This design was run with a modified .lib file in place of the original IHP SG13G2 PDK's. Gate delays, capacitances and power were changed (see the excerpt below), so these are not the results of the original IHP SG13G2. The PDK's .lef, .gds and wire RC files are unchanged.

`config.mk`:
```
export PLATFORM = ihp-sg13g2
export DESIGN_NAME = jtag_tap_controller
export DESIGN_NICKNAME = d
export VERILOG_FILES = /design/src/rtl/jtag_tap_controller.sv
export SDC_FILE = /design/constraint.sdc
export NUM_CORES = 1
export LEC_CHECK = 0
export BUFFER_PORTS_ARGS = -buffer_cell sg13g2_buf_4
export CORE_AREA = 20 20 83 86
export CTS_BUF_LIST = sg13g2_buf_8
export CTS_CLUSTER_SIZE = 4
export DETAILED_ROUTE_END_ITERATION = 12
export DIE_AREA = 0 0 103 106
export LIB_FILES = /design/modified/sg13g2_stdcell_typ_1p20V_25C.lib
export PLACE_DENSITY = 0.67
export SYNTH_ARGS = -nofsm -noshare
export SYNTH_HDL_FRONTEND = slang
export SYNTH_SLANG_ARGS = --single-unit
```
`constraint.sdc`:
```
create_clock -name i_TCK -period 1.25 [get_ports i_TCK]
set_input_delay 0.1875 -clock i_TCK [delete_from_list [all_inputs] [get_ports i_TCK]]
set_output_delay 0.1875 -clock i_TCK [all_outputs]
set_load 0.02 [all_outputs]
```
`src/rtl/jtag_tap_controller.sv`:
```
// IEEE 1149.1-style TAP controller driving a 4-bit scannable chain.
// Optional build macro JTAG_IDCODE_EN adds a 32-bit ID register selected by OP_IDCODE.
module jtag_tap_controller #(
    parameter int                  IR_WIDTH     = 4,
    parameter logic [IR_WIDTH-1:0] OP_BYPASS    = {IR_WIDTH{1'b1}},
    parameter logic [IR_WIDTH-1:0] OP_SCAN      = IR_WIDTH'(2),
    parameter logic [IR_WIDTH-1:0] OP_IDCODE    = IR_WIDTH'(1),
    parameter logic [31:0]         IDCODE_VALUE = 32'h0000_0001
) (
    input  logic                i_TCK,
    input  logic                i_RESET,
    input  logic                i_TMS,
    input  logic                i_TDI,
    input  logic                i_chain_TDO,
    output logic                o_chain_TDI,
    output logic                o_TST,
    output logic                o_TDO,
    output logic                o_TDO_en,
    output logic [3:0]          o_state,
    output logic [IR_WIDTH-1:0] o_IR,
    output logic                o_update_DR
);

    typedef enum logic [3:0] {
        EX2_DR = 4'h0, EX1_DR = 4'h1, SH_DR  = 4'h2, PAU_DR = 4'h3,
        SEL_IR = 4'h4, UPD_DR = 4'h5, CAP_DR = 4'h6, SEL_DR = 4'h7,
        EX2_IR = 4'h8, EX1_IR = 4'h9, SH_IR  = 4'hA, PAU_IR = 4'hB,
        RTI    = 4'hC, UPD_IR = 4'hD, CAP_IR = 4'hE, TLR    = 4'hF
    } tap_state_e;

`ifdef JTAG_IDCODE_EN
    localparam logic [IR_WIDTH-1:0] RST_IR = OP_IDCODE;
`else
    localparam logic [IR_WIDTH-1:0] RST_IR = OP_BYPASS;
`endif

    tap_state_e          state_q, state_d;
    logic [IR_WIDTH-1:0] ir_sh_q, ir_sh_d;
    logic [IR_WIDTH-1:0] ir_q, ir_d;
    logic                byp_q, byp_d;
    logic                dr_tdo;

    always_ff @(posedge i_TCK or posedge i_RESET) begin
        if (i_RESET) begin
            state_q <= TLR;
            ir_sh_q <= '0;
            ir_q    <= RST_IR;
            byp_q   <= 1'b0;
        end else begin
            state_q <= state_d;
            ir_sh_q <= ir_sh_d;
            ir_q    <= ir_d;
            byp_q   <= byp_d;
        end
    end

    always_comb begin
        state_d = state_q;
        case (state_q)
            TLR:     state_d = i_TMS ? TLR    : RTI;
            RTI:     state_d = i_TMS ? SEL_DR : RTI;
            SEL_DR:  state_d = i_TMS ? SEL_IR : CAP_DR;
            CAP_DR:  state_d = i_TMS ? EX1_DR : SH_DR;
            SH_DR:   state_d = i_TMS ? EX1_DR : SH_DR;
            EX1_DR:  state_d = i_TMS ? UPD_DR : PAU_DR;
            PAU_DR:  state_d = i_TMS ? EX2_DR : PAU_DR;
            EX2_DR:  state_d = i_TMS ? UPD_DR : SH_DR;
            UPD_DR:  state_d = i_TMS ? SEL_DR : RTI;
            SEL_IR:  state_d = i_TMS ? TLR    : CAP_IR;
            CAP_IR:  state_d = i_TMS ? EX1_IR : SH_IR;
            SH_IR:   state_d = i_TMS ? EX1_IR : SH_IR;
            EX1_IR:  state_d = i_TMS ? UPD_IR : PAU_IR;
            PAU_IR:  state_d = i_TMS ? EX2_IR : PAU_IR;
            EX2_IR:  state_d = i_TMS ? UPD_IR : SH_IR;
            UPD_IR:  state_d = i_TMS ? SEL_DR : RTI;
            default: state_d = TLR;
        endcase
    end

    // Capture pattern 01 lets a host confirm IR length and chain integrity.
    always_comb begin
        ir_sh_d = ir_sh_q;
        ir_d    = ir_q;
        byp_d   = byp_q;
        if (state_q == CAP_IR) ir_sh_d = {{(IR_WIDTH-2){1'b0}}, 2'b01};
        if (state_q == SH_IR)  ir_sh_d = {i_TDI, ir_sh_q[IR_WIDTH-1:1]};
        if (state_d == TLR)
            ir_d = RST_IR;
        else if (state_q == UPD_IR)
            ir_d = ir_sh_q;
        if (state_q == CAP_DR) byp_d = 1'b0;
        if (state_q == SH_DR)  byp_d = i_TDI;
    end

`ifdef JTAG_IDCODE_EN
    logic [31:0] id_q, id_d;

    always_ff @(posedge i_TCK or posedge i_RESET) begin
        if (i_RESET) id_q <= '0;
        else         id_q <= id_d;
    end

    always_comb begin
        id_d = id_q;
        if (ir_q == OP_IDCODE) begin
            if (state_q == CAP_DR) id_d = IDCODE_VALUE;
            if (state_q == SH_DR)  id_d = {i_TDI, id_q[31:1]};
        end
    end

    always_comb begin
        if (ir_q == OP_SCAN)        dr_tdo = i_chain_TDO;
        else if (ir_q == OP_IDCODE) dr_tdo = id_q[0];
        else                        dr_tdo = byp_q;
    end
`else
    logic unused_idcode;
    assign unused_idcode = ^{IDCODE_VALUE, OP_IDCODE};

    always_comb begin
        if (ir_q == OP_SCAN) dr_tdo = i_chain_TDO;
        else                 dr_tdo = byp_q;
    end
`endif

    always_comb begin
        o_TDO = 1'b0;
        if (state_q == SH_IR) o_TDO = ir_sh_q[0];
        if (state_q == SH_DR) o_TDO = dr_tdo;
    end

    assign o_chain_TDI = i_TDI;
    assign o_TST       = (state_q == SH_DR) && (ir_q == OP_SCAN);
    assign o_TDO_en    = (state_q == SH_IR) || (state_q == SH_DR);
    assign o_update_DR = (state_q == UPD_DR);
    assign o_state     = state_q;
    assign o_IR        = ir_q;

endmodule

```
`ihp-sg13g2_excerpts/config.mk`:
```
# Excerpt of ihp-sg13g2/config.mk
# A value set with ?= is a default, which the design's own settings replace.
export DONT_USE_CELLS += \
sg13g2_lgcp_1 \
sg13g2_sighold \
sg13g2_slgcp_1 \
sg13g2_dfrbp_2
export IO_PLACER_V ?= Metal2
export IO_PLACER_H ?= Metal3
export MIN_ROUTING_LAYER    ?= Metal2
export MAX_ROUTING_LAYER    ?= Metal5
```
`ihp-sg13g2_excerpts/tech.lef`:
```
# Excerpt of ihp-sg13g2/lef/sg13g2_tech.lef
LAYER Metal1
  TYPE ROUTING ;
  DIRECTION HORIZONTAL ;
  PITCH 0.42 ;
  WIDTH 0.16 ;
END Metal1
LAYER Metal2
  TYPE ROUTING ;
  DIRECTION VERTICAL ;
  PITCH 0.48 ;
  WIDTH 0.20 ;
END Metal2
LAYER Metal3
  TYPE ROUTING ;
  DIRECTION HORIZONTAL ;
  PITCH 0.42 ;
  WIDTH 0.20 ;
END Metal3
LAYER Metal4
  TYPE ROUTING ;
  DIRECTION VERTICAL ;
  PITCH 0.48 ;
  WIDTH 0.20 ;
END Metal4
LAYER Metal5
  TYPE ROUTING ;
  DIRECTION HORIZONTAL ;
  PITCH 0.42 ;
  WIDTH 0.20 ;
END Metal5
# Excerpt of ihp-sg13g2/lef/sg13g2_stdcell.lef
SITE CoreSite
  CLASS CORE ;
  SIZE 0.48 BY 3.78 ;
END CoreSite
```
`ihp-sg13g2_excerpts/setRC.tcl`:
```
# Excerpt of ihp-sg13g2/setRC.tcl
# Resistance in kohm and capacitance in pF, per um of wire. Final timing uses extracted values instead.
set_layer_rc -layer Metal2 -resistance 2.53519E-03 -capacitance 1.69121E-04
set_layer_rc -layer Metal3 -resistance 1.54329E-03 -capacitance 1.82832E-04
set_layer_rc -layer Metal4 -resistance 6.31424E-04 -capacitance 1.66454E-04
set_layer_rc -layer Metal5 -resistance 6.84051E-04 -capacitance 8.57431E-05
set_wire_rc -signal -resistance 2.07259E-03 -capacitance 1.73072E-04
set_wire_rc -clock -resistance 2.48603E-03 -capacitance 1.44812E-04
```
`ihp-sg13g2_excerpts/modified/cells.lib`:
```
/* modified .lib: these are not the original PDK's values */
/* An excerpt, not the whole library; the values are the modified ones that the flow read. Cells:
   for some kinds of gate, the type with the most instances after synthesis of run 1. Some cells of
   the worst setup path after synthesis of run 1 are included. Delay tables are given for some arcs
   of that path, cut to the rows and columns near its slews and loads. The other tables are samples,
   cut to their first index points. Other cells, attributes and tables are omitted. */
/* /design/modified/sg13g2_stdcell_typ_1p20V_25C.lib (modified) */
library (sg13g2_stdcell_typ_1p20V_25C) {
  delay_model : table_lookup;
  capacitive_load_unit (1,pf);
  leakage_power_unit : "1pW";
  time_unit : "1ns";
  voltage_unit : "1V";
  input_threshold_pct_fall : 50;
  input_threshold_pct_rise : 50;
  nom_voltage : 1.2;
  output_threshold_pct_fall : 50;
  output_threshold_pct_rise : 50;
  slew_lower_threshold_pct_fall : 20;
  slew_lower_threshold_pct_rise : 20;
  slew_upper_threshold_pct_fall : 80;
  slew_upper_threshold_pct_rise : 80;
  power_lut_template (POWER_7x7ds1) {
    variable_1 : input_transition_time;
    variable_2 : total_output_net_capacitance;
  }
  lu_table_template (TIMING_DELAY_7x7ds1) {
    variable_1 : input_net_transition;
    variable_2 : total_output_net_capacitance;
  }
  power_lut_template (passive_POWER_7x1ds1) {
    variable_1 : input_transition_time;
  }
  cell (sg13g2_a21oi_1) {
    area : 9.072;
    cell_leakage_power : 192.321;
    pin (Y) {
      direction : "output";
      function : "!((A1*A2)+B1)";
      max_capacitance : 0.3;
      timing () {
        related_pin : "A1";
        timing_sense : negative_unate;
        timing_type : combinational;
        cell_rise (TIMING_DELAY_7x7ds1) {
          index_1 ("0.0186, 0.0966, 0.174");
          index_2 ("0.001, 0.0234");
          values ( \
            "0.0764636, 0.291286", \
            "0.118416, 0.344194", \
            "0.141381, 0.388677" \
          );
        }
      }
    }
    pin (A1) {
      direction : "input";
      capacitance : 0.00331531;
    }
    pin (A2) {
      direction : "input";
      capacitance : 0.00335444;
    }
    pin (B1) {
      direction : "input";
      capacitance : 0.00316612;
    }
  }
  cell (sg13g2_and2_1) {
    area : 9.072;
    cell_leakage_power : 271.092;
    pin (X) {
      direction : "output";
      function : "(A*B)";
      max_capacitance : 0.3;
      timing () {
        related_pin : "A";
        timing_sense : positive_unate;
        timing_type : combinational;
        cell_rise (TIMING_DELAY_7x7ds1) {
          index_1 ("0.0186, 0.0966, 0.174");
          index_2 ("0.001, 0.0234");
          values ( \
            "0.0616567, 0.125626", \
            "0.0915931, 0.156468", \
            "0.111238, 0.176881" \
          );
        }
      }
    }
    pin (A) {
      direction : "input";
      capacitance : 0.00294937;
    }
    pin (B) {
      direction : "input";
      capacitance : 0.0029419;
    }
  }
  cell (sg13g2_buf_16) {
    area : 45.36;
    cell_leakage_power : 2438.29;
    pin (X) {
      direction : "output";
      function : "A";
      max_capacitance : 4.8;
      timing () {
        related_pin : "A";
        timing_sense : positive_unate;
        timing_type : combinational;
        cell_rise (TIMING_DELAY_7x7ds1) {
          index_1 ("0.0966, 0.174");
          index_2 ("0.001, 0.3744");
          values ( \
            "0.150712, 0.271729", \
            "0.190022, 0.314285" \
          );
        }
      }
      internal_power () {
        related_pin : "A";
        rise_power (POWER_7x7ds1) {
          index_1 ("0.0186, 0.0966");
          index_2 ("0.001, 0.3744, 0.624");
          values ( \
            "0.0644578, 0.0717308, 0.0722156", \
            "0.0634442, 0.0684923, 0.0701677" \
          );
        }
      }
    }
    pin (A) {
      direction : "input";
      capacitance : 0.0185844;
    }
  }
  cell (sg13g2_dfrbpq_1) {
    area : 48.9888;
    cell_leakage_power : 525.831;
    pin (Q) {
      direction : "output";
      function : "IQ";
      max_capacitance : 0.3;
      timing () {
        related_pin : "CLK";
        timing_sense : non_unate;
        timing_type : rising_edge;
        cell_rise (TIMING_DELAY_7x7ds1) {
          index_1 ("0.0186, 0.0966");
          index_2 ("0.001, 0.0234, 0.039");
          values ( \
            "0.151623, 0.214909, 0.256926", \
            "0.188067, 0.251911, 0.29404" \
          );
        }
      }
    }
    pin (CLK) {
      direction : "input";
      capacitance : 0.00332362;
      internal_power () {
        rise_power (passive_POWER_7x1ds1) {
          index_1 ("0.0186, 0.0966");
          values ( \
            "0.010384, 0.0100209" \
          );
        }
      }
    }
    pin (D) {
      direction : "input";
      capacitance : 0.00170354;
    }
    pin (RESET_B) {
      direction : "input";
      capacitance : 0.00610399;
    }
    ff (IQ,IQN) {
      clear : "RESET_B'";
      clocked_on : "CLK";
      next_state : "D";
    }
  }
  cell (sg13g2_inv_1) {
    area : 5.4432;
    cell_leakage_power : 76.2339;
    pin (Y) {
      direction : "output";
      function : "!(A)";
      max_capacitance : 0.3;
      timing () {
        related_pin : "A";
        timing_sense : negative_unate;
        timing_type : combinational;
        cell_rise (TIMING_DELAY_7x7ds1) {
          index_1 ("0.0186, 0.0966, 0.174");
          index_2 ("0.001, 0.0234, 0.039");
          values ( \
            "0.0363995, 0.150268, 0.226802", \
            "0.0705051, 0.225461, 0.305045", \
            "0.087543, 0.285023, 0.373889" \
          );
        }
      }
    }
    pin (A) {
      direction : "input";
      capacitance : 0.00338359;
    }
  }
  cell (sg13g2_mux2_1) {
    area : 18.144;
    cell_leakage_power : 288.217;
    pin (X) {
      direction : "output";
      function : "(!S*A0)+(S*A1)";
      max_capacitance : 0.3;
      timing () {
        related_pin : "A0";
        timing_sense : positive_unate;
        timing_type : combinational;
        cell_rise (TIMING_DELAY_7x7ds1) {
          index_1 ("0.0186, 0.0966, 0.174");
          index_2 ("0.001, 0.0234");
          values ( \
            "0.0769849, 0.1458", \
            "0.111591, 0.18073", \
            "0.13514, 0.20515" \
          );
        }
      }
      internal_power () {
        related_pin : "S";
        rise_power (POWER_7x7ds1) {
          index_1 ("0.0186, 0.0966");
          index_2 ("0.001, 0.0234, 0.039");
          values ( \
            "0.0106198, 0.0110651, 0.0110973", \
            "0.010513, 0.0109357, 0.011004" \
          );
        }
      }
    }
    pin (A0) {
      direction : "input";
      capacitance : 0.00319763;
    }
    pin (A1) {
      direction : "input";
      capacitance : 0.0033173;
    }
    pin (S) {
      direction : "input";
      capacitance : 0.00580786;
    }
  }
  cell (sg13g2_nand2_1) {
    area : 7.2576;
    pin (Y) {
      direction : "output";
      function : "!(A*B)";
      max_capacitance : 0.3;
      timing () {
        related_pin : "A";
        timing_sense : negative_unate;
        timing_type : combinational;
        cell_fall (TIMING_DELAY_7x7ds1) {
          index_1 ("0.0186, 0.0966");
          index_2 ("0.001, 0.0234");
          values ( \
            "0.0391941, 0.161385", \
            "0.0688106, 0.215279" \
          );
        }
      }
    }
    pin (A) {
      direction : "input";
      capacitance : 0.0041846;
    }
    pin (B) {
      direction : "input";
      capacitance : 0.00431827;
    }
  }
  cell (sg13g2_nand3b_1) {
    area : 12.7008;
    cell_leakage_power : 141.25;
    pin (Y) {
      direction : "output";
      function : "!(!A_N*B*C)";
      max_capacitance : 0.3;
    }
    pin (A_N) {
      direction : "input";
      capacitance : 0.00322271;
    }
    pin (B) {
      direction : "input";
      capacitance : 0.00431098;
    }
    pin (C) {
      direction : "input";
      capacitance : 0.00433527;
    }
  }
  cell (sg13g2_nor2_1) {
    area : 7.2576;
    cell_leakage_power : 171.652;
    pin (Y) {
      direction : "output";
      function : "!(A+B)";
      max_capacitance : 0.3;
    }
    pin (A) {
      direction : "input";
      capacitance : 0.00377044;
    }
    pin (B) {
      direction : "input";
      capacitance : 0.00361963;
    }
  }
  cell (sg13g2_nor4_1) {
    area : 10.8864;
    pin (Y) {
      direction : "output";
      function : "!(A+B+C+D)";
      max_capacitance : 0.3;
      timing () {
        related_pin : "B";
        timing_sense : negative_unate;
        timing_type : combinational;
        cell_rise (TIMING_DELAY_7x7ds1) {
          index_1 ("0.0186, 0.0966, 0.174");
          index_2 ("0.001, 0.0234, 0.039");
          values ( \
            "0.142045, 0.483604, 0.718154", \
            "0.174125, 0.517257, 0.752573", \
            "0.195578, 0.544142, 0.779951" \
          );
        }
      }
    }
    pin (A) {
      direction : "input";
      capacitance : 0.00370357;
    }
    pin (B) {
      direction : "input";
      capacitance : 0.00372372;
    }
    pin (C) {
      direction : "input";
      capacitance : 0.00368569;
    }
    pin (D) {
      direction : "input";
      capacitance : 0.00351241;
    }
  }
  cell (sg13g2_o21ai_1) {
    area : 9.072;
    cell_leakage_power : 243.149;
    pin (Y) {
      direction : "output";
      function : "!((A1+A2)*B1)";
      max_capacitance : 0.3;
      timing () {
        related_pin : "A1";
        timing_sense : negative_unate;
        timing_type : combinational;
        cell_rise (TIMING_DELAY_7x7ds1) {
          index_1 ("0.0186, 0.0966, 0.174");
          index_2 ("0.001, 0.0234");
          values ( \
            "0.102936, 0.344386", \
            "0.146836, 0.394289", \
            "0.175381, 0.436998" \
          );
        }
      }
    }
    pin (A1) {
      direction : "input";
      capacitance : 0.00411329;
    }
    pin (A2) {
      direction : "input";
      capacitance : 0.00407553;
    }
    pin (B1) {
      direction : "input";
      capacitance : 0.00391575;
    }
  }
  cell (sg13g2_or2_1) {
    area : 9.072;
    cell_leakage_power : 194.173;
    pin (X) {
      direction : "output";
      function : "(A+B)";
      max_capacitance : 0.3;
      timing () {
        related_pin : "A";
        timing_sense : positive_unate;
        timing_type : combinational;
        cell_rise (TIMING_DELAY_7x7ds1) {
          index_1 ("0.0186, 0.0966, 0.174");
          index_2 ("0.001, 0.0234");
          values ( \
            "0.0546757, 0.118671", \
            "0.0907245, 0.155227", \
            "0.113972, 0.179318" \
          );
        }
      }
    }
    pin (A) {
      direction : "input";
      capacitance : 0.00266625;
    }
    pin (B) {
      direction : "input";
      capacitance : 0.00248089;
    }
  }
}
```
The following results are with the modified .lib, not the original.
Yosys cells after proc, flatten, opt, wreduce, memory -nomap -nowiden

Cells that the tools add are included.

Equality and inequality tests: 17
Multiplexer cells: 22
Reductions and logical operators: 9

Operator list:

| operator             | number |
|---|---|
| $pmux W4 S12         | 1 |
| $eq A4 B4 Y1 const B | 9 |
| $mux W4              | 5 |
| $eq A4 B3 Y1 const B | 4 |
| $eq A4 B2 Y1 const B | 3 |
| $mux W2              | 6 |
| $mux W3              | 4 |
| $mux W1              | 6 |
| $reduce_bool A2 Y1   | 3 |
| $eq A4 B1 Y1 const B | 1 |
| $logic_not A4 Y1     | 1 |
| $reduce_or A2 Y1     | 2 |
| $reduce_or A3 Y1     | 1 |
| $logic_and A1 B1 Y1  | 1 |
| $logic_or A1 B1 Y1   | 1 |

Flip-flop bits (word level): 13
Bits of input ports: 5
Output and inout bits: 13
Logic and storage cells: 52

Longest topological paths before layout

Gate-level depths: netlist of run 1.

Depth in word-level cells: 5
Gate-level depth with buffers: 5
Mapped depth without buffers: 4

Worst setup path before layout of run 1

OpenSTA, ideal clock, no wires.

Path kind: reg2out
From: register state_q[2] (netlist: o_state[2])
To: output port o_TST
Arrival: 0.943 ns
Required time: 1.062 ns
Slack: 0.120 ns
Cell stages (with the launch flop): 4
Buffers on the path: 1
Path through: dfrbpq_1 buf_16 nand2_1 nor4_1

Cells in the longest elaborated chain, start to end: 2

Ends and longest elaborated chain:

| item                     | line | source |
|---|---|---|
| start: declaration       | 37   | `tap_state_e state_q, state_d;` |
| start signal: assignment | 50   | `state_q <= state_d;` |
| $eq A4 B2 Y1             | 133  | `assign o_TST = (state_q == SH_DR) && (ir_q == OP_SCAN);` |
| $logic_and A1 B1 Y1      | 133  |  |
| end: declaration         | 16   | `output logic o_TST,` |

Every way passes these cells.

Worst setup path in the final report of run 1

From: register state_q[0] (netlist: o_state[0])
To: output port o_TST

Same word-level chain as after synthesis.

Cells and area after synthesis of run 1, for the excerpt's cell types

Cells by type:

| library cell                  | number | area (µm²) |
|---|---|---|
| dfrbpq_1                      | 13     | 636.9 |
| inv_1                         | 10     | 54.4 |
| o21ai_1                       | 8      | 72.6 |
| mux2_1                        | 5      | 90.7 |
| a21oi_1                       | 5      | 45.4 |
| nor2_1                        | 5      | 36.3 |
| nand3b_1                      | 4      | 50.8 |
| and2_1                        | 4      | 36.3 |
| nand2_1                       | 3      | 21.8 |
| buf_16                        | 2      | 90.7 |
| or2_1                         | 2      | 18.1 |
| nor4_1                        | 1      | 10.9 |
| types not in the excerpt (18) | 24     | 288.5 |
| total                         | 86     | 1,453.3 |

Cell delays on the worst setup path before layout of run 1

OpenSTA, ideal clock, no wires.

Path kind: reg2out
Clock arrival at the launching flip-flop: 0.0000 ns

Arc by arc:

| library cell | arc    | edge in and out | input slew (ns) | output load (pF) | cell delay (ns) |
|---|---|---|---|---|---|
| dfrbpq_1     | CLK->Q | rise->rise      | 0.0000          | 0.0289           | 0.2210 |
| buf_16       | A->X   | rise->rise      | 0.1215          | 0.0396           | 0.1760 |
| nand2_1      | A->Y   | rise->fall      | 0.0460          | 0.0071           | 0.0849 |
| nor4_1       | B->Y   | fall->rise      | 0.0864          | 0.0200           | 0.4608 |

Arrival: 0.9427 ns
Required time: 1.0625 ns
Slack: 0.1198 ns

The following results are with the modified .lib, not the original.
==> results.py, run 1 <==
metrics = {
    "yosys": {
        "syn_area_per_cell_um2": 16.9,
        "syn_area_um2": 1450,
        "ys_seq_area_frac": 0.438,
        "syn_inst": 86,
        "synth_most_common_cell": "dfrbpq_1",
        "yosysWarningCount": 1,
        "synth_nets": 91,
        "synth_common_cells": "13 x dfrbpq_1, 10 x inv_1, 8 x o21ai_1",
        "synth_ff_type": "dfrbpq_1",
        "synth_top_area_frac": 0.438,
        "ys_ff_latch": 13,
        "ys_types": 30,
        "ys_top_cells_by_area": "dfrbpq_1 44%, buf_16 6.2%, mux2_1 6.2%",
        "synth_top_area_cell": "dfrbpq_1",
    },
    "cells_and_area": {
        "fillCellCount": 218,
        "final_area_um2": 1900,
        "multi_input_area_um2": 644,
        "nNetsFinal": 123,
        "seq_area_um2": 646,
        "area_growth_syn_to_layout_pct": 30.7,
        "drive_gt1_frac": 0.402,
        "final_cells": 117,
        "antenna_cells": 0,
    },
    "route": {
        "drt-vias-per-instance": 5.85,
        "wl_per_cell_um": 22.9,
        "drc": 0,
        "dr.pass1.iters": 4,
        "vias": 685,
        "drt_iter0_drc": 45,
        "wl_mm": 2.68,
        "ant_nets": 0,
    },
    "sta": {
        "setup_viol": 3,
        "drv_fanout": 0,
        "fmax_mhz": 768,
        "period_minus_slack_ns": 1.30,
        "tightest_slew_ns": 0.246,
        "hold_violations": 0,
        "clock_skew_ns": 0.00361,
        "fin_ws_ns": -0.0528,
        "period_share": 1.04,
        "slew_headroom": 0.902,
        "slew_violations": 0,
        "rsz0062_at_grt": "true",
    },
    "placed_design": {
        "portBuffers": 17,
        "post-dp-hpwl_mm": 2.05,
        "dp.cells": 106,
        "place_congestion": 0.531,
        "place_area_um2": 1650,
        "pre_cts_slack_ns": 0.0640,
    },
    "cts": {
        "clock_sinks": 13,
        "numCtsBuffers": 3,
        "path_clk_slew_ns": 0.05,
        "cts_root_buf": "buf_8",
        "cts_tree": "done",
        "clock_latency_ns": 0.22,
        "cts_buffer_depth": 2,
        "cts_max_level": 1,
    },
    "floorplanning": {
        "start_util": 0.385,
        "die_y_um": 106,
        "taps": 0,
        "rows": 16,
        "io_pins": 18,
        "die_w_um": 103,
        "die-area_um2": 10900,
        "core_area_um2": 3770,
    },
    "global_routing": {
        "antenna_found_initial": 0,
        "grt_overflow": 0,
        "grt_max_degree": 9,
        "grt_pass1_vias": 704,
        "track_usage": 0.0366,
        "grt_first_pass_wirelength_mm": 4.36,
    },
    "setup_path": {
        "cp.buffers_inverters": 1,
        "critical-path-top-delay-family": "simple AND/OR/NAND/NOR gates",
        "critical_path_depth": 4,
        "cp-end-kind": "output port",
        "crit_fanout": 2,
        "r2r_cells": 4,
        "cp.required_ns": 1.06,
        "crit_type": "reg2out",
        "cp_data_arrival_time_ns": 1.12,
        "startpoint_type": "flip-flop",
        "cp_slowest_cell": "buf_4",
        "slowest_delay_ns": 0.25,
        "worstPathCellList": "nor2b_2 -> nand2_2 -> nor4_2 -> buf_4",
    },
    "min_path": {
        "hold_depth": 2,
        "hold_class": "in2reg",
    },
    "power_and_ir_drop": {
        "leakage_nw": 173,
        "power_density_nw_per_um2": 1190,
        "totalPowerFinal_mw": 2.25,
        "ir_worst_vdd_v": 0.00621,
    },
    "run": {
        "maxCapViolations": 0,
    },
    "status": {
        "status": "finished with violations",
        "failed_checks": "negative setup slack",
    },
}
## power breakdown
group | internal [mW] | total, mW | switching [mW]
Clock | 0.157 | 0.269 | 0.112
Sequential | 0.792 | 0.928 | 0.137
Combinational | 0.537 | 1.05 | 0.517
Total | 1.49 | 2.25 | 0.765
## flip-flops by register name (all words and copies together) (netlist names)
signal,flops
byp_q,1
ir_sh_q,4
o_state,4
o_IR,4
## kinds of logic (layout without fill, tap and decap cells)
group / count (synthesis) / count (layout) / synth area share
muxes: 5 / 5 / 0.0624
DFF: 13 / 13 / 0.438
AOI/OAI and AO/OA: 17 / 17 / 0.119
and+or+nand+nor: 34 / 34 / 0.236
buffers and inverters: 17 / 48 / 0.145
## final timing paths
path / start / end / slack [ns]
worst max-delay path: o_state[0] / o_TST / -0.05
worst min-delay path: i_TMS / o_state[2] / 0.27
worst max register to register: o_state[1] / o_IR[0] / 0.08
worst min register to register: byp_q / byp_q / 0.33
max in group asynchronous: i_RESET / o_state[2] / 0.55
min in group asynchronous: i_RESET / o_state[3] / 0.42
## timing repair
item	4_1_cts	5_1_grt
setup buffers	5	2
hold buffers	0	0
endpoints found under the setup margin	3	9
gates cloned	0	0
resized for setup	14	9
pin swaps	4	6
## area by class of cell
type	instances	area share
repair buffers	33	0.245
clock buffers	3	0.0372
flip-flops and latches	13	0.340
multi-input cells	56	0.339
inverters	11	0.0363
clock inverters	1	0.00287
## worst reg2reg max path: stages (launching register included)
cell and delay [ns]:
dfrbpq_2 0.22, buf_1 0.16, nor2b_2 0.29, nand3b_1 0.21
a21oi_2 0.15
## per-layer routing
| layer | part of all wire | wire length (um) | up-vias | global-route usage |
|---|---|---|---|---|
| Metal1 | - | - | 362 | - |
| Metal2 | 0.57 | 1520 | 314 | 0.104 |
| Metal3 | 0.42 | 1130 | 9 | 0.0504 |
| Metal4 | 0.013 | 34 | 0 | 0 |
| Metal5 | 0 | 0 | - | 0 |
## layout by cell type (no fill, tap or decap), types with 3 or more instances in the layout
cell,n
nor2_1,5
dfrbpq_1,8
mux2_1,5
nand3b_1,4
buf_1,10
o21ai_1,8
and2_1,4
inv_1,9
a21oi_2,3
buf_4,15
buf_8,10
a21oi_1,4
dfrbpq_2,5
## through the flow
step | hold WS, ns | utilization | TNS [ns]
CTS | 0.269 | 0.484 | -0.160
detailed placement | 0.315 | 0.438 | 0
global route | 0.270 | 0.503 | -0.347
floorplan | 0.295 | - | 0
finish | 0.270 | 0.503 | -0.151
global placement | 0.308 | 0.438 | 0
No activity file was read; power rests on OpenSTA's default activity.
==> inputs of run 2 (changes only) <==
Settings changed: MAX_ROUTING_LAYER set to Metal4.
The following results are with the modified .lib, not the original.
==> run 2 against run 1 <==
The flow still finishes with violations (negative setup slack). Final cell count is 1.7% higher. Die area is the same. Count of clock-buffer cells in the layout unchanged. Sequential share of layout area down 0.097 points. Setup slack worse by 0.0039 ns.
==> results.py, run 2 (synthesis results as in run 1) <==
metrics = {
    "status": {
        "status": "finished with violations",
        "failed_checks": "negative setup slack",
    },
    "global_routing": {
        "grt_first_pass_wirelength_mm": 4.41,
        "grt_pass1_vias": 708,
        "grt_max_degree": 9,
        "antenna_found_initial": 0,
        "grt_overflow": 0,
        "track_usage": 0.0514,
    },
    "floorplanning": {
        "die-area_um2": 10900,
        "start_util": 0.385,
        "die_y_um": 106,
        "rows": 16,
        "io_pins": 18,
        "die_w_um": 103,
        "core_area_um2": 3770,
        "taps": 0,
    },
    "route": {
        "ant_nets": 0,
        "drc": 0,
        "wl_mm": 2.69,
        "dr.pass1.iters": 4,
        "drt-vias-per-instance": 5.92,
        "wl_per_cell_um": 22.6,
        "drt_iter0_drc": 19,
        "vias": 705,
    },
    "sta": {
        "tightest_slew_ns": 0.245,
        "hold_violations": 0,
        "fin_ws_ns": -0.0567,
        "drv_fanout": 0,
        "fmax_mhz": 765,
        "period_share": 1.05,
        "setup_viol": 3,
        "slew_violations": 0,
        "slew_headroom": 0.902,
        "clock_skew_ns": 0.00352,
        "period_minus_slack_ns": 1.31,
        "rsz0062_at_grt": "true",
    },
    "cts": {
        "cts_root_buf": "buf_8",
        "cts_buffer_depth": 2,
        "hold_buffers": 0,
        "path_clk_slew_ns": 0.05,
        "clock_latency_ns": 0.22,
        "numCtsBuffers": 3,
        "cts_max_level": 1,
        "clock_sinks": 13,
        "cts_tree": "done",
    },
    "setup_path": {
        "slowest_delay_ns": 0.20,
        "r2r-start": "o_state[3]",
        "cp_data_arrival_time_ns": 1.12,
        "worstPathCellList": "nor2b_2 -> nand2_2 -> inv_2 -> and4_1 -> buf_8",
        "cp.buffers_inverters": 2,
        "cp-end-kind": "output port",
        "cp_slowest_cell": "dfrbpq_2",
        "crit_fanout": 2,
        "crit_path_start": "o_state[0]",
        "critical-path-top-delay-family": "simple AND/OR/NAND/NOR gates",
        "startpoint_type": "flip-flop",
        "crit_type": "reg2out",
        "cp.required_ns": 1.06,
    },
    "cells_and_area": {
        "drive_gt1_frac": 0.395,
        "layout_common_cells": "16 x buf_4, 12 x buf_1, 9 x inv_1, 9 x buf_8",
        "final_cells": 119,
        "nNetsFinal": 125,
        "layout_commonest_cell": "buf_4",
        "area_growth_syn_to_layout_pct": 31.1,
        "fillCellCount": 216,
        "antenna_cells": 0,
        "utilization": 0.505,
    },
    "power_and_ir_drop": {
        "switchingPower_mw": 0.771,
        "totalPowerFinal_mw": 2.26,
        "ir_worst_vdd_v": 0.00682,
        "pwr-share-clk": 0.119,
        "netSwitchingFraction": 0.342,
        "p_comb_frac": 0.468,
        "p_seq_frac": 0.412,
        "power_density_nw_per_um2": 1180,
        "leakage_nw": 172,
        "p_int_mw": 1.48,
    },
    "min_path": {
        "min-delay-start": "i_TMS",
        "hold_class": "in2reg",
    },
    "placed_design": {
        "place_congestion": 0.661,
        "portBuffers": 17,
        "post-dp-hpwl_mm": 2.05,
        "dp.cells": 106,
    },
    "run": {
        "maxCapViolations": 0,
    },
}
run 2: power groups by stage:
stage / logic [mW] / clock network [mW] / registers [mW]
floorplan: 0.746 / 0 / 0.874
global placement: 0.872 / 0 / 0.912
detailed placement: 0.884 / 0 / 0.920
CTS: 0.969 / 0.273 / 0.931
global route: 1.14 / 0.291 / 0.952
finish: 1.06 / 0.269 / 0.930
run 2: timing repair:
item | CTS | global route
setup endpoints to repair | 3 | 9
setup buffers | 5 | 4
pin swaps | 4 | 9
resized for setup | 14 | 9
run 2: per-stage QoR:
step | setup TNS [ns] | hold WS [ns] | instance area (um2) | setup WS (ns)
2_1_floorplan | 0 | 0.295 | 1450 | 0.120
3_3_place_gp | 0 | 0.308 | 1650 | 0.0736
3_5_place_dp | 0 | 0.315 | 1650 | 0.0640
4_1_cts | -0.160 | 0.269 | 1830 | -0.0547
5_1_grt | -0.416 | 0.270 | 1910 | -0.129
6_report | -0.133 | 0.271 | 1910 | -0.0567
run 2: final timing paths:
| kind | slack [ns] | depth (start not counted) | end |
|---|---|---|---|
| hold reg to reg | 0.33 | 1 | byp_q |
| min in group asynchronous | 0.42 | 2 | o_state[3] |
| setup / recovery | -0.06 | 5 | o_TDO |
| setup reg to reg | 0.05 | 5 | o_IR[1] |
| max in group asynchronous | 0.55 | 3 | o_state[2] |
| hold / removal | 0.27 | 2 | o_state[2] |
run 2: layer usage:
layer	wire [um]	track usage	vias up
Metal4	108	0	0
Metal2	1450	0.104	321
Metal3	1140	0.0504	18
Metal5	0	-	-
Metal1	-	-	366
run 2: final cells by class:
type	instances	area, um2	area share
clock buffers	3	70.8	0.0371
flip-flops and latches	13	646	0.339
repair buffers	35	470	0.247
multi-input cells	56	644	0.338
clock inverters	1	5.44	0.00286
inverters	11	68.9	0.0362
==> inputs of run 3 (changes only) <==
Settings changed: MAX_ROUTING_LAYER Metal4 to not set, PLACE_DENSITY 0.67 to 0.66.
The following results are with the modified .lib, not the original.
==> run 3 against run 2 <==
The run still ends with negative setup slack unresolved. Critical path depth down 1. Final cell count down 2.5%. Hold slack better by 0.0093 ns. Utilization down 1.5 points. Critical path type unchanged. Clock skew down 0.0029 ns.
==> results.py, run 3 (synthesis results as in run 1) <==
metrics = {
    "power_and_ir_drop": {
        "netSwitchingFraction": 0.344,
        "power_density_nw_per_um2": 1190,
        "pwr-share-clk": 0.122,
        "switchingPower_mw": 0.756,
        "ir_worst_vdd_v": 0.00678,
        "p_seq_frac": 0.426,
        "leakage_nw": 171,
        "p_comb_frac": 0.453,
        "p_int_mw": 1.44,
        "totalPowerFinal_mw": 2.20,
    },
    "setup_path": {
        "crit_type": "reg2out",
        "r2r_cells": 5,
        "cp.required_ns": 1.06,
        "cp_data_arrival_time_ns": 1.11,
        "startpoint_type": "flip-flop",
        "rr_endpoint": "o_IR[0]",
        "cp-end-kind": "output port",
        "r2r_setup_slack_ns": 0.09,
        "r2r-start": "o_state[1]",
        "crit_fanout": 2,
    },
    "cells_and_area": {
        "seq_area_um2": 646,
        "area_growth_syn_to_layout_pct": 27.1,
        "layout_common_cells": "16 x buf_4, 10 x buf_1, 9 x inv_1",
        "multi_input_area_um2": 639,
        "drive_gt1_frac": 0.388,
        "layout_commonest_cell": "buf_4",
        "nNetsFinal": 122,
        "final_area_um2": 1850,
        "fillCellCount": 230,
        "antenna_cells": 0,
    },
    "sta": {
        "tightest_slew_ns": 0.243,
        "setup_viol": 3,
        "fmax_mhz": 770,
        "slew_violations": 0,
        "clock_skew_ns": 0.000659,
        "slew_headroom": 0.903,
        "drv_fanout": 0,
        "rsz0062_at_grt": "true",
        "fin_ws_ns": -0.0481,
        "tns_ns": -0.106,
        "period_minus_slack_ns": 1.30,
        "hold_violations": 0,
        "period_share": 1.04,
    },
    "global_routing": {
        "grt_overflow": 0,
        "grt_pass1_vias": 652,
        "track_usage": 0.0381,
        "metal4_usage": 0,
        "grt_max_degree": 9,
        "grt_first_pass_wirelength_mm": 4.53,
        "busiest_layer": "Metal2",
        "use_metal2": 0.118,
        "antenna_found_initial": 0,
        "grtUsagemetal3": 0.0458,
    },
    "cts": {
        "hold_buffers": 0,
        "cts_tree": "done",
        "clock_sinks": 13,
        "cts_max_level": 1,
        "cts_root_buf": "buf_8",
        "path_clk_slew_ns": 0.05,
        "numCtsBuffers": 3,
        "clock_latency_ns": 0.22,
        "cts_buffer_depth": 2,
    },
    "floorplanning": {
        "start_util": 0.385,
        "die_y_um": 106,
        "io_pins": 18,
        "core_area_um2": 3770,
        "rows": 16,
        "die-area_um2": 10900,
        "die_w_um": 103,
        "taps": 0,
    },
    "run": {
        "maxCapViolations": 0,
    },
    "min_path": {
        "hold_class": "in2reg",
        "holdPathEnd": "byp_q",
        "hold_depth": 3,
        "min-delay-start": "i_TDI",
    },
    "route": {
        "drt-vias-per-instance": 5.55,
        "wl_mm": 2.71,
        "dr.pass1.iters": 4,
        "wl_per_cell_um": 23.3,
        "drt_iter0_drc": 55,
        "ant_nets": 0,
        "drc": 0,
        "vias": 644,
    },
    "status": {
        "status": "finished with violations",
        "failed_checks": "negative setup slack",
    },
    "placed_design": {
        "place_congestion": 0.475,
        "portBuffers": 17,
        "place_area_um2": 1630,
        "post-dp-hpwl_mm": 2.05,
    },
}
-- run 3: cell types whose count changed in the layout (fill, tap and decap cells not counted), sizes merged --
cell  previous run  this run
buf             38        35
-- run 3: critical path, stage by stage, from the launching register on --
cell and delay (ns):
dfrbpq_2 0.19, nor2b_2 0.16, nand2_2 0.13, nor4_2 0.16, buf_4 0.25
-- run 3: what timing repair did --
action / CTS / global route
resized for setup: 13 / 8
setup buffers: 5 / 1
setup endpoints to repair: 5 / 8
pin swaps: 3 / 4
-- run 3: final cells by class --
class                   count  area share
clock inverters             1     0.00295
repair buffers             32       0.226
multi-input cells          56       0.346
clock buffers               3      0.0383
flip-flops and latches     13       0.350
inverters                  11      0.0373
-- run 3: per-layer routing --
| metal | up-vias | wire length [um] |
|---|---|---|
| Metal5 | - | 0 |
| Metal4 | 0 | 62 |
| Metal3 | 15 | 910 |
| Metal2 | 270 | 1740 |
| Metal1 | 359 | - |
-- run 3: worst max-delay path by stage --
stage	start	end	depth (start not counted)
after floorplan	o_state[2]	o_TST	3
after global placement	o_state[0]	o_state[1]	4
after detailed placement	o_state[0]	o_TST	4
after CTS	o_IR[1]	o_TDO	4
after global routing	o_state[0]	o_TST	4
final	o_state[0]	o_TST	4
-- run 3: power by group through the flow --
stage / combinational, mW / sequential, mW / clock [mW]
2_1_floorplan: 0.746 / 0.874 / 0
3_3_place_gp: 0.847 / 0.919 / 0
3_5_place_dp: 0.858 / 0.921 / 0
4_1_cts: 0.938 / 0.933 / 0.270
5_1_grt: 1.08 / 0.964 / 0.292
6_report: 0.995 / 0.935 / 0.268
-- run 3: stage by stage --
stage	util	instances	worst slack (ns)	hold slack [ns]
detailed placement	0.432	106	0.0391	0.319
global placement	0.432	106	0.0868	0.317
CTS	0.476	115	-0.0631	0.274
floorplan	-	86	0.120	0.295
finish	0.489	116	-0.0481	0.281
global route	0.489	116	-0.0934	0.277
